<file path="config.mk">
export PLATFORM = ihp-sg13g2
export DESIGN_NAME = sa_feeder_flat
export DESIGN_NICKNAME = d
export VERILOG_FILES = /design/src/rtl/sa_feeder_if.sv /design/src/rtl/sa_feeder.sv /design/src/flat_wrapper.sv
export SDC_FILE = /design/constraint.sdc
export NUM_CORES = 1
export LEC_CHECK = 0
export BUFFER_PORTS_ARGS = -buffer_cell sg13g2_buf_2
export CAP_MARGIN = 20
export CORE_MARGIN = 20
export CORE_UTILIZATION = 52
export DETAILED_ROUTE_END_ITERATION = 8
export GPL_TIMING_DRIVEN = 0
export HOLD_SLACK_MARGIN = 0.08
export PLACE_DENSITY = 0.93
export SLEW_MARGIN = 15
export SYNTH_ARGS = -nofsm -noshare
export SYNTH_HDL_FRONTEND = slang
export SYNTH_SLANG_ARGS = --single-unit
</file>
<file path="constraint.sdc">
create_clock -name clk -period 1.1 [get_ports clk]
set_clock_uncertainty 0.1 [all_clocks]
set_input_delay 0.165 -clock clk [delete_from_list [all_inputs] [get_ports clk]]
set_output_delay 0.165 -clock clk [all_outputs]
set_load 0.005 [all_outputs]
</file>
<file path="src/rtl/sa_feeder_if.sv">
// Operand-side handshake bundle for sa_feeder: weight rows and activation vectors.
interface sa_feeder_if #(
  parameter int unsigned bit_width = 8,
  parameter int unsigned ROWS      = 4,
  parameter int unsigned COLS      = 4
);
  logic                      wt_valid;
  logic                      wt_ready;
  logic [COLS*bit_width-1:0] wt_row;
  logic                      act_valid;
  logic                      act_ready;
  logic [ROWS*bit_width-1:0] act_vec;
  logic                      act_last;

  modport master (
    output wt_valid, wt_row, act_valid, act_vec, act_last,
    input  wt_ready, act_ready
  );

  modport slave (
    input  wt_valid, wt_row, act_valid, act_vec, act_last,
    output wt_ready, act_ready
  );
endinterface

</file>
<file path="src/rtl/sa_feeder.sv">
// Input-side sequencer for the weight-stationary systolic array: loads a weight
// tile under control, then streams activation vectors with a per-row skew.
module sa_feeder #(
  parameter int unsigned bit_width = 8,
  parameter int unsigned ROWS      = 4,
  parameter int unsigned COLS      = 4
) (
  input  logic                      clk,
  input  logic                      reset,
  sa_feeder_if.slave                bus,
  output logic [COLS*bit_width-1:0] wt_out,
  output logic                      control,
  output logic [ROWS*bit_width-1:0] data_out,
  output logic                      busy
);

  localparam int unsigned CW = $clog2(ROWS + 1);
  localparam logic [CW-1:0] LAST_ROW   = CW'(ROWS);
  localparam logic [CW-1:0] DRAIN_INIT = CW'(ROWS - 1);

  typedef enum logic [1:0] {IDLE, LOAD, STREAM, DRAIN} state_t;

  state_t        state;
  logic [CW-1:0] wt_cnt;
  logic [CW-1:0] drain_cnt;
  logic          weights_loaded;
  logic          wt_acc;
  logic          act_acc;

  // Readies and busy decode from state; a pending weight row blocks activations in IDLE.
  always_comb begin
    bus.wt_ready  = (state == IDLE) || (state == LOAD);
    bus.act_ready = (state == STREAM) ||
                    ((state == IDLE) && weights_loaded && !bus.wt_valid);
    busy          = (state != IDLE);
  end

  assign wt_acc  = bus.wt_valid  & bus.wt_ready;
  assign act_acc = bus.act_valid & bus.act_ready;

  // Sequencer: tile load counting, stream/drain control and the weight-shift outputs.
  always_ff @(posedge clk) begin
    if (reset) begin
      state          <= IDLE;
      wt_cnt         <= '0;
      drain_cnt      <= '0;
      weights_loaded <= 1'b0;
      wt_out         <= '0;
      control        <= 1'b0;
    end else begin
      control <= wt_acc;
      if (wt_acc) wt_out <= bus.wt_row;
      unique case (state)
        IDLE: begin
          if (wt_acc) begin
            weights_loaded <= (ROWS == 1);
            wt_cnt         <= CW'(1);
            state          <= (ROWS == 1) ? STREAM : LOAD;
          end else if (act_acc) begin
            if (bus.act_last) begin
              drain_cnt <= DRAIN_INIT;
              state     <= (ROWS == 1) ? IDLE : DRAIN;
            end else begin
              state <= STREAM;
            end
          end
        end
        LOAD: begin
          if (wt_acc) begin
            wt_cnt <= wt_cnt + CW'(1);
            if (wt_cnt + CW'(1) == LAST_ROW) begin
              weights_loaded <= 1'b1;
              state          <= STREAM;
            end
          end
        end
        STREAM: begin
          if (act_acc && bus.act_last) begin
            drain_cnt <= DRAIN_INIT;
            state     <= (ROWS == 1) ? IDLE : DRAIN;
          end
        end
        DRAIN: begin
          // Leaving on the count of 1 gives exactly ROWS-1 cycles in DRAIN.
          if (drain_cnt <= CW'(1)) begin
            drain_cnt <= '0;
            state     <= IDLE;
          end else begin
            drain_cnt <= drain_cnt - CW'(1);
          end
        end
        default: state <= IDLE;
      endcase
    end
  end

  for (genvar i = 0; i < ROWS; i++) begin : g_row
    // Stage i of the line doubles as the data_out register, so row i lags by i+1 cycles.
    logic [bit_width-1:0] line [0:i];
    logic [bit_width-1:0] inj;

    assign inj = act_acc ? bus.act_vec[i*bit_width +: bit_width] : '0;

    // Skew line for row i: shifts every cycle, zeros injected when nothing is accepted.
    always_ff @(posedge clk) begin
      if (reset) begin
        for (int unsigned k = 0; k <= i; k++) line[k] <= '0;
      end else begin
        line[0] <= inj;
        for (int unsigned k = 1; k <= i; k++) line[k] <= line[k-1];
      end
    end

    assign data_out[i*bit_width +: bit_width] = line[i];
  end

endmodule

</file>
<file path="src/flat_wrapper.sv">
// flat-port wrapper written by rule: the top's interface ports become plain ports
module sa_feeder_flat 
#(
  parameter int unsigned bit_width = 8,
  parameter int unsigned ROWS      = 4,
  parameter int unsigned COLS      = 4
)
  (clk, reset, wt_out, control, data_out, busy, bus_wt_valid, bus_wt_row, bus_act_valid, bus_act_vec, bus_act_last, bus_wt_ready, bus_act_ready);
  sa_feeder_if #(.bit_width(bit_width), .ROWS(ROWS), .COLS(COLS)) bus_i ();
  input  logic clk;
  input  logic reset;
  output logic [COLS*bit_width-1:0] wt_out;
  output logic control;
  output logic [ROWS*bit_width-1:0] data_out;
  output logic busy;
  input wire logic [$bits(bus_i.wt_valid)-1:0] bus_wt_valid;
  input wire logic [$bits(bus_i.wt_row)-1:0] bus_wt_row;
  input wire logic [$bits(bus_i.act_valid)-1:0] bus_act_valid;
  input wire logic [$bits(bus_i.act_vec)-1:0] bus_act_vec;
  input wire logic [$bits(bus_i.act_last)-1:0] bus_act_last;
  output wire logic [$bits(bus_i.wt_ready)-1:0] bus_wt_ready;
  output wire logic [$bits(bus_i.act_ready)-1:0] bus_act_ready;
  assign bus_i.wt_valid = bus_wt_valid;
  assign bus_i.wt_row = bus_wt_row;
  assign bus_i.act_valid = bus_act_valid;
  assign bus_i.act_vec = bus_act_vec;
  assign bus_i.act_last = bus_act_last;
  assign bus_wt_ready = bus_i.wt_ready;
  assign bus_act_ready = bus_i.act_ready;
  sa_feeder #(.bit_width(bit_width), .ROWS(ROWS), .COLS(COLS)) u_core (.clk(clk), .reset(reset), .bus(bus_i), .wt_out(wt_out), .control(control), .data_out(data_out), .busy(busy));
endmodule
</file>
==> results by group, run 1 <==
Setup path
  – Delay-heaviest family, CP: buffers and inverters
  – WP data required: 1300 ps
  – CP bufs+invs: 4
  – CP peak stage delay: roughly 200 ps
  – Most common cell type on the critical path: buf_8
  – CP startpoint kind: flop
  – Worst-path cell chain: nand2b_2 -> a21oi_2 -> buf_1 -> and3_2 -> buf_8 -> buf_8 -> buf_16 -> and2_1
  – CP max-delay cell: dfrbpq_2
  – Critical path type: reg -> reg
  – Critical Path End Type: flop
  – WP data arrival: about 1400 ps
  – Crit Path Max Fanout: 8

STA
  – Final min period: between 1000 and 1500 ps
  – Pins over their fanout limit: 1
  – Final hold violations: 0
  – Max Clk Rate: approximately 0.87 GHz
  – RSZ-0062 raised after global routing: yes
  – Worst-Margin Slew: between 150 and 200 ps
  – Worst path setup slack after routing: -52.69 ps
  – Relative slew slack: between 90% and 100%
  – Final setup fails: 26
  – Fin crit share: 104.8%
  – Slew Limit Fails: 0

Cells and area
  – P&R area growth vs syn: 55.89%
  – Antenna Cells: 0
  – # fillers: between 400 and 500
  – Post-route cell area: approximately 13000 um2
  – Share of layout cells above drive strength 1: 28.25%
  – Fin nets: slightly below 900
  – Post-Layout Cell Count: 800

Synthesis
  – Synth area leader: dfrbpq_1
  – Synth Warn #: 2
  – Synth Cell Area: roughly 8300 um2
  – Post-Synthesis Cells: between 300 and 400
  – Sequential fraction of the synthesis area: 71.75%
  – Top cell type's share of synthesized area: between 70% and 80%
  – Syn Area/Cell: 21.52 um2
  – Primary FF master, synth: dfrbpq_1
  – Most numerous cell in the Yosys netlist: dfrbpq_1
  – Distinct cells, synth: 24
  – FF+latch count, synth: around 120
  – Synth top area cells: dfrbpq_1 72%, nand2_1 5.8%, nor2b_1 5.4%, a21oi_1 4.5%, and2_1 3.6%
  – Post-synth top cells: 122 x dfrbpq_1, 67 x nand2_1, 50 x nor2b_1

Detailed routing
  – Vias: 3927
  – TritonRoute pass-1 iters: 4
  – Total Routed Length: roughly 20 mm
  – Vias per inst: around 5
  – Initial drt markers: ~270
  – WL/cell: about 26 um
  – Post-DRT Antenna Nets: 0
  – DRC errors left: 0

Global route
  – GR Layer Usage Metal4: 0.1942%
  – Global-route wire length before repair: 29.55 mm
  – Routing usage on Metal2: 28.20%
  – Top Usage Layer GRT: Metal2
  – Pin count of the biggest net entering global routing: 17
  – Metal3 Use GR: about an eighth
  – GR Overflow Total: 0
  – Initial antenna violation count: 0
  – Number of global-route vias before repair: about 3.9k
  – Global-route usage over all layers: ~9.6%

Placed design
  – Hpwl dp: about 12 mm
  – GPL Wtd Cong: around 0.61
  – Dpl cells: roughly 660
  – PortBufs: around 140
  – Post-DP Area: 10580 um2

Pwr
  – Max IR drop VDD: 18.18 mV
  – Power Density: approximately 800 nW/um2
  – Pleak: between 0.2 and 0.3 uW

Floorplan
  – Die X: around 170 um
  – Die Area: approximately 28000 um2
  – Starting density of the core: a little over half
  – Die height: 166.6 um
  – Io pins: 137
  – Core ar.: around 15000 um2
  – Row cnt: 32
  – Tapcells inserted: 0

Run status
  – Failing checks: fanout limit, setup timing
  – Status: complete, but fails checks

Hold path
  – Worst Hold Class: in -> reg

Run
  – Total of max-cap violations: 0

Clocking
  – Reg clk slew, reported paths: 40 ps
  – Clock Tree Root: buf_4
  – CTS tree: done
  – Skew-Pair Late Insertion Delay: between 400 and 500 ps
  – H-tree levels: 5
  – Clk buf depth: 3
  – Inserted Clock Buffers: 49
  – Clk sinks: approximately 120
[sequential cells by signal, summed over array words and instances (netlist names)]
signal / count
u_core.g_row.line: 80
u_core.wt_out: 32
u_core.drain_cnt: 3
u_core.wt_cnt: 3
u_core.state: 2
u_core.control: 1
u_core.weights_loaded: 1
[cells in the final DEF (no fill, tap or decap), types with 4 or more instances in the layout]
cell and instances:
buf_4 37, buf_16 4, buf_8 26, and2_1 33
a21oi_1 36, buf_2 142, buf_1 44, nor2_1 7
nand3_1 4, nand2_2 4, a21oi_2 6, dlygate4sd3_1 71
nand2_1 63, tiehi 122, o21ai_1 5, nor2b_1 49
dfrbpq_1 119, inv_1 9
[final timing paths]
check / startpoint / to / slack (ps) / depth (start not counted)
worst max-delay path: u_core.weights_loaded / u_core.g_row[2].line[0][6] / -50 / 8
worst min-delay path: reset / u_core.wt_out[23] / 80 / 4
worst min register to register: u_core.g_row[3].line[2][7] / u_core.g_row[3].line[3][7] / 150 / 1
worst max register to register: u_core.weights_loaded / u_core.g_row[2].line[0][6] / -50 / 8
[layer usage]
layer	routed length, um	share of wire, %
Metal5	0	0
Metal4	1051	5.1
Metal3	7191	35
Metal2	12350	60
[kinds of logic (layout without fill, tap and decap cells)]
kind of cell	Yosys count	in the layout	share of synthesized area, %
AND/OR/NAND/NOR	172	172	17.38
AO/OA/AOI/OAI	49	49	5.467
other	1	122	0.08713
flip-flops	122	122	71.75
buffers and inverters	43	335	5.315
[worst register-to-register path, stage by stage, from the launching register on]
cell	delay [ps]
dfrbpq_2	200
nand2b_2	60
a21oi_2	80
buf_1	90
and3_2	160
buf_8	90
buf_8	80
buf_16	70
and2_1	100
[cell type report]
class	count	area [um2]	share of cell area, %
repair buffers	239	2898	22.31
clock buffers	49	856.4	6.595
clock inverters	6	32.66	0.2515
flip-flops and latches	122	5982	46.07
multi-input cells	221	1949	15.01
tie cells	122	885.4	6.818
plain buffers	37	359.3	2.767
inverters	4	23.59	0.1816
[where the power goes]
part | internal, uW | switching [uW]
logic | 310 | 252
clock network | 2170 | 1320
registers | 6080 | 27.1
[repair_timing]
item                       4_1_cts  5_1_grt
pin swaps                        3       12
hold buffers                    72        0
setup buffers                    7        4
gates cloned                     0        0
resized for setup               28       33
hold endpoints to repair        73        0
setup endpoints to repair       64       57
[metrics by stage]
stage	hold slack, ps	TNS, ps	util [%]	total power [uW]	setup slack [ps]
floorplan	146.4	0	-	6298	122.2
global placement	147.5	-0.4963	68.32	6452	-0.4963
detailed placement	149.4	-12470	69.27	6488	-269.6
CTS	63.86	-39.50	83.64	10080	-33.77
global route	80.04	-1971	85.04	10470	-91.55
finish	83.98	-769.6	85.04	10160	-52.69
No activity file was read; power rests on OpenSTA's default activity.
==> inputs of run 2 (changes only) <==
CORE_ASPECT_RATIO = 2   (was not set)
==> run 2 against run 1 <==
Net effect:
- the flow still finishes with violations (fanout limit, setup timing)
- combinational power is 8.5% higher
- maximum frequency is 1.5% higher
- via count grew 9.7%
- critical path type unchanged
- highest routed layer is now Metal5
==> results by group, run 2 (same netlist as run 1, synthesis figures left out) <==
Run status
  – Status: complete, but fails checks
  – Failing checks: fanout limit, setup timing

Setup path
  – CP bufs+invs: 3
  – R2R depth: 6
  – Stages on the worst setup path: 6
  – WP data required: approximately 1200 ps
  – Critical path type: reg -> reg
  – Critical Path End Type: flop
  – Most common cell type on the critical path: buf_8
  – Worst-path cell chain: nand2b_2 -> buf_8 -> buf_8 -> buf_4 -> nand2_1 -> a21oi_1
  – Flop-to-flop setup slack: -40 ps
  – CP peak stage delay: approximately 230 ps
  – WP data arrival: about 1300 ps
  – Delay-heaviest family, CP: buffers and inverters
  – CP startpoint kind: flop
  – Crit Path Max Fanout: 8
  – CP max-delay cell: dfrbpq_2

Floorplan
  – Die X: approximately 130 um
  – Tapcells inserted: 0
  – Core ar.: 15520 um2
  – Io pins: ~140
  – Row cnt: 46
  – Starting density of the core: a little over half
  – Die Area: ~28000 um2
  – Die height: between 200 and 250 um

Clocking
  – Clock Tree Root: buf_8
  – Reg clk slew, reported paths: ~30 ps
  – CTS tree: done
  – Clk sinks: between 100 and 150
  – H-tree levels: 5
  – Clk buf depth: 3
  – Skew-Pair Late Insertion Delay: 370 ps
  – Inserted Clock Buffers: 49

Placed design
  – PortBufs: 135
  – Hpwl dp: ~12 mm
  – Dpl ws: -279.2 ps
  – GPL Wtd Cong: between 0.5 and 0.6

Cells and area
  – Share of layout cells above drive strength 1: roughly 29%
  – Antenna Cells: 0
  – P&R area growth vs syn: 65.45%
  – Fin nets: between 800 and 900
  – Fin util: 88.78%
  – Biggest regs: u_core.g_row.line (80), u_core.wt_out (32)
  – Top reg by flops: u_core.g_row.line
  – Commonest non-fill, non-tap cell in the layout: buf_2
  – Most frequent cells in the layout: 139 x buf_2, 122 x tiehi, 119 x dfrbpq_1, 75 x dlygate4sd3_1, 59 x nand2_1
  – Max reg flops: 80

Run
  – Total of max-cap violations: 0

STA
  – Max Clk Rate: around 0.9 GHz
  – Relative slew slack: 90.47%
  – Slew Limit Fails: 0
  – Worst-Margin Slew: ~240 ps
  – Final hold violations: 0
  – Worst path setup slack after routing: -35.50 ps
  – Final setup fails: 2
  – RSZ-0062 raised after global routing: yes
  – Fin crit share: 103.2%
  – Pins over their fanout limit: 1
  – Final min period: ~1100 ps

Detailed routing
  – Initial drt markers: around 380
  – Vias: 4309
  – DRC errors left: 0
  – Vias per inst: 5.380
  – Post-DRT Antenna Nets: 0
  – TritonRoute pass-1 iters: 5
  – WL/cell: 30.95 um
  – Total Routed Length: between 20 and 25 mm

Global route
  – Global-route wire length before repair: between 30 and 40 mm
  – Initial antenna violation count: 0
  – GR Overflow Total: 0
  – Pin count of the biggest net entering global routing: 17
  – Number of global-route vias before repair: around 4.2k
  – Global-route usage over all layers: a little over a tenth

Pwr
  – Pleak: ~0.28 uW
  – Max IR drop VDD: roughly 12 mV
  – Power Density: about 930 nW/um2
  – Total Power: around 13000 uW

Hold path
  – Worst Hold Class: in -> reg
  – Hold path cells: 5
run 2: worst register-to-register path: cells and delay by family, from the launching register on:
kind                   cells  stage delay (ps)
AND/OR/NAND/NOR            2              240
buffers and inverters      3              280
flip-flops                 1              230
AO/OA/AOI/OAI              1              140
run 2: timing repair:
item	in CTS	in global routing
cloned	0	0
setup endpoints to repair	64	55
gates resized for setup	34	35
pin swaps	2	6
setup buffers	3	6
hold endpoints to repair	73	2
hold buffers	73	2
run 2: layout make-up:
cell class / instances / area (um2)
fill: 371 / 1742
inverter: 4 / 27.22
sequential: 122 / 5982
buffer: 37 / 453.6
timing repair buffer: 240 / 2918
clock buffer: 49 / 1504
clock inverter: 6 / 32.66
multi-input combinational: 221 / 1980
tie: 122 / 885.4
run 2: power by group:
| group | total [uW] | switching, uW | internal [uW] |
|---|---|---|---|
| registers | 6120 | 32.3 | 6090 |
| clock network | 6110 | 1790 | 4320 |
| logic | 610 | 290 | 320 |
| total | 12800 | 2110 | 10700 |
run 2: path summary, 6_finish.rpt:
kind / from / to
hold / removal: bus_wt_valid / u_core.wt_out[31]
setup reg to reg: u_core.state[1] / u_core.wt_out[18]
setup / recovery: u_core.state[1] / u_core.wt_out[18]
hold reg to reg: u_core.g_row[1].line[0][7] / u_core.g_row[1].line[0][15]
run 2: per-layer routing:
metal	global-route usage, %	part of all wire, %	wire (um)	vias to the layer above
Metal5	0	0.061	15	-
Metal4	0.4054	8.3	2059	6
Metal3	14.67	37	9084	227
Metal2	29.93	55	13630	2045
Metal1	-	-	-	2031
run 2: through the flow:
stage | TNS [ps] | instances | cell area [um2] | hold WS [ps]
floorplan | 0 | 508 | 9208 | 146.4
global placement | -346.4 | 643 | 10430 | 147.6
detailed placement | -12920 | 662 | 10570 | 149.2
CTS | 0 | 793 | 13470 | 96.65
global route | -550.3 | 801 | 13780 | 116.4
finish | -38.10 | 801 | 13780 | 107.0
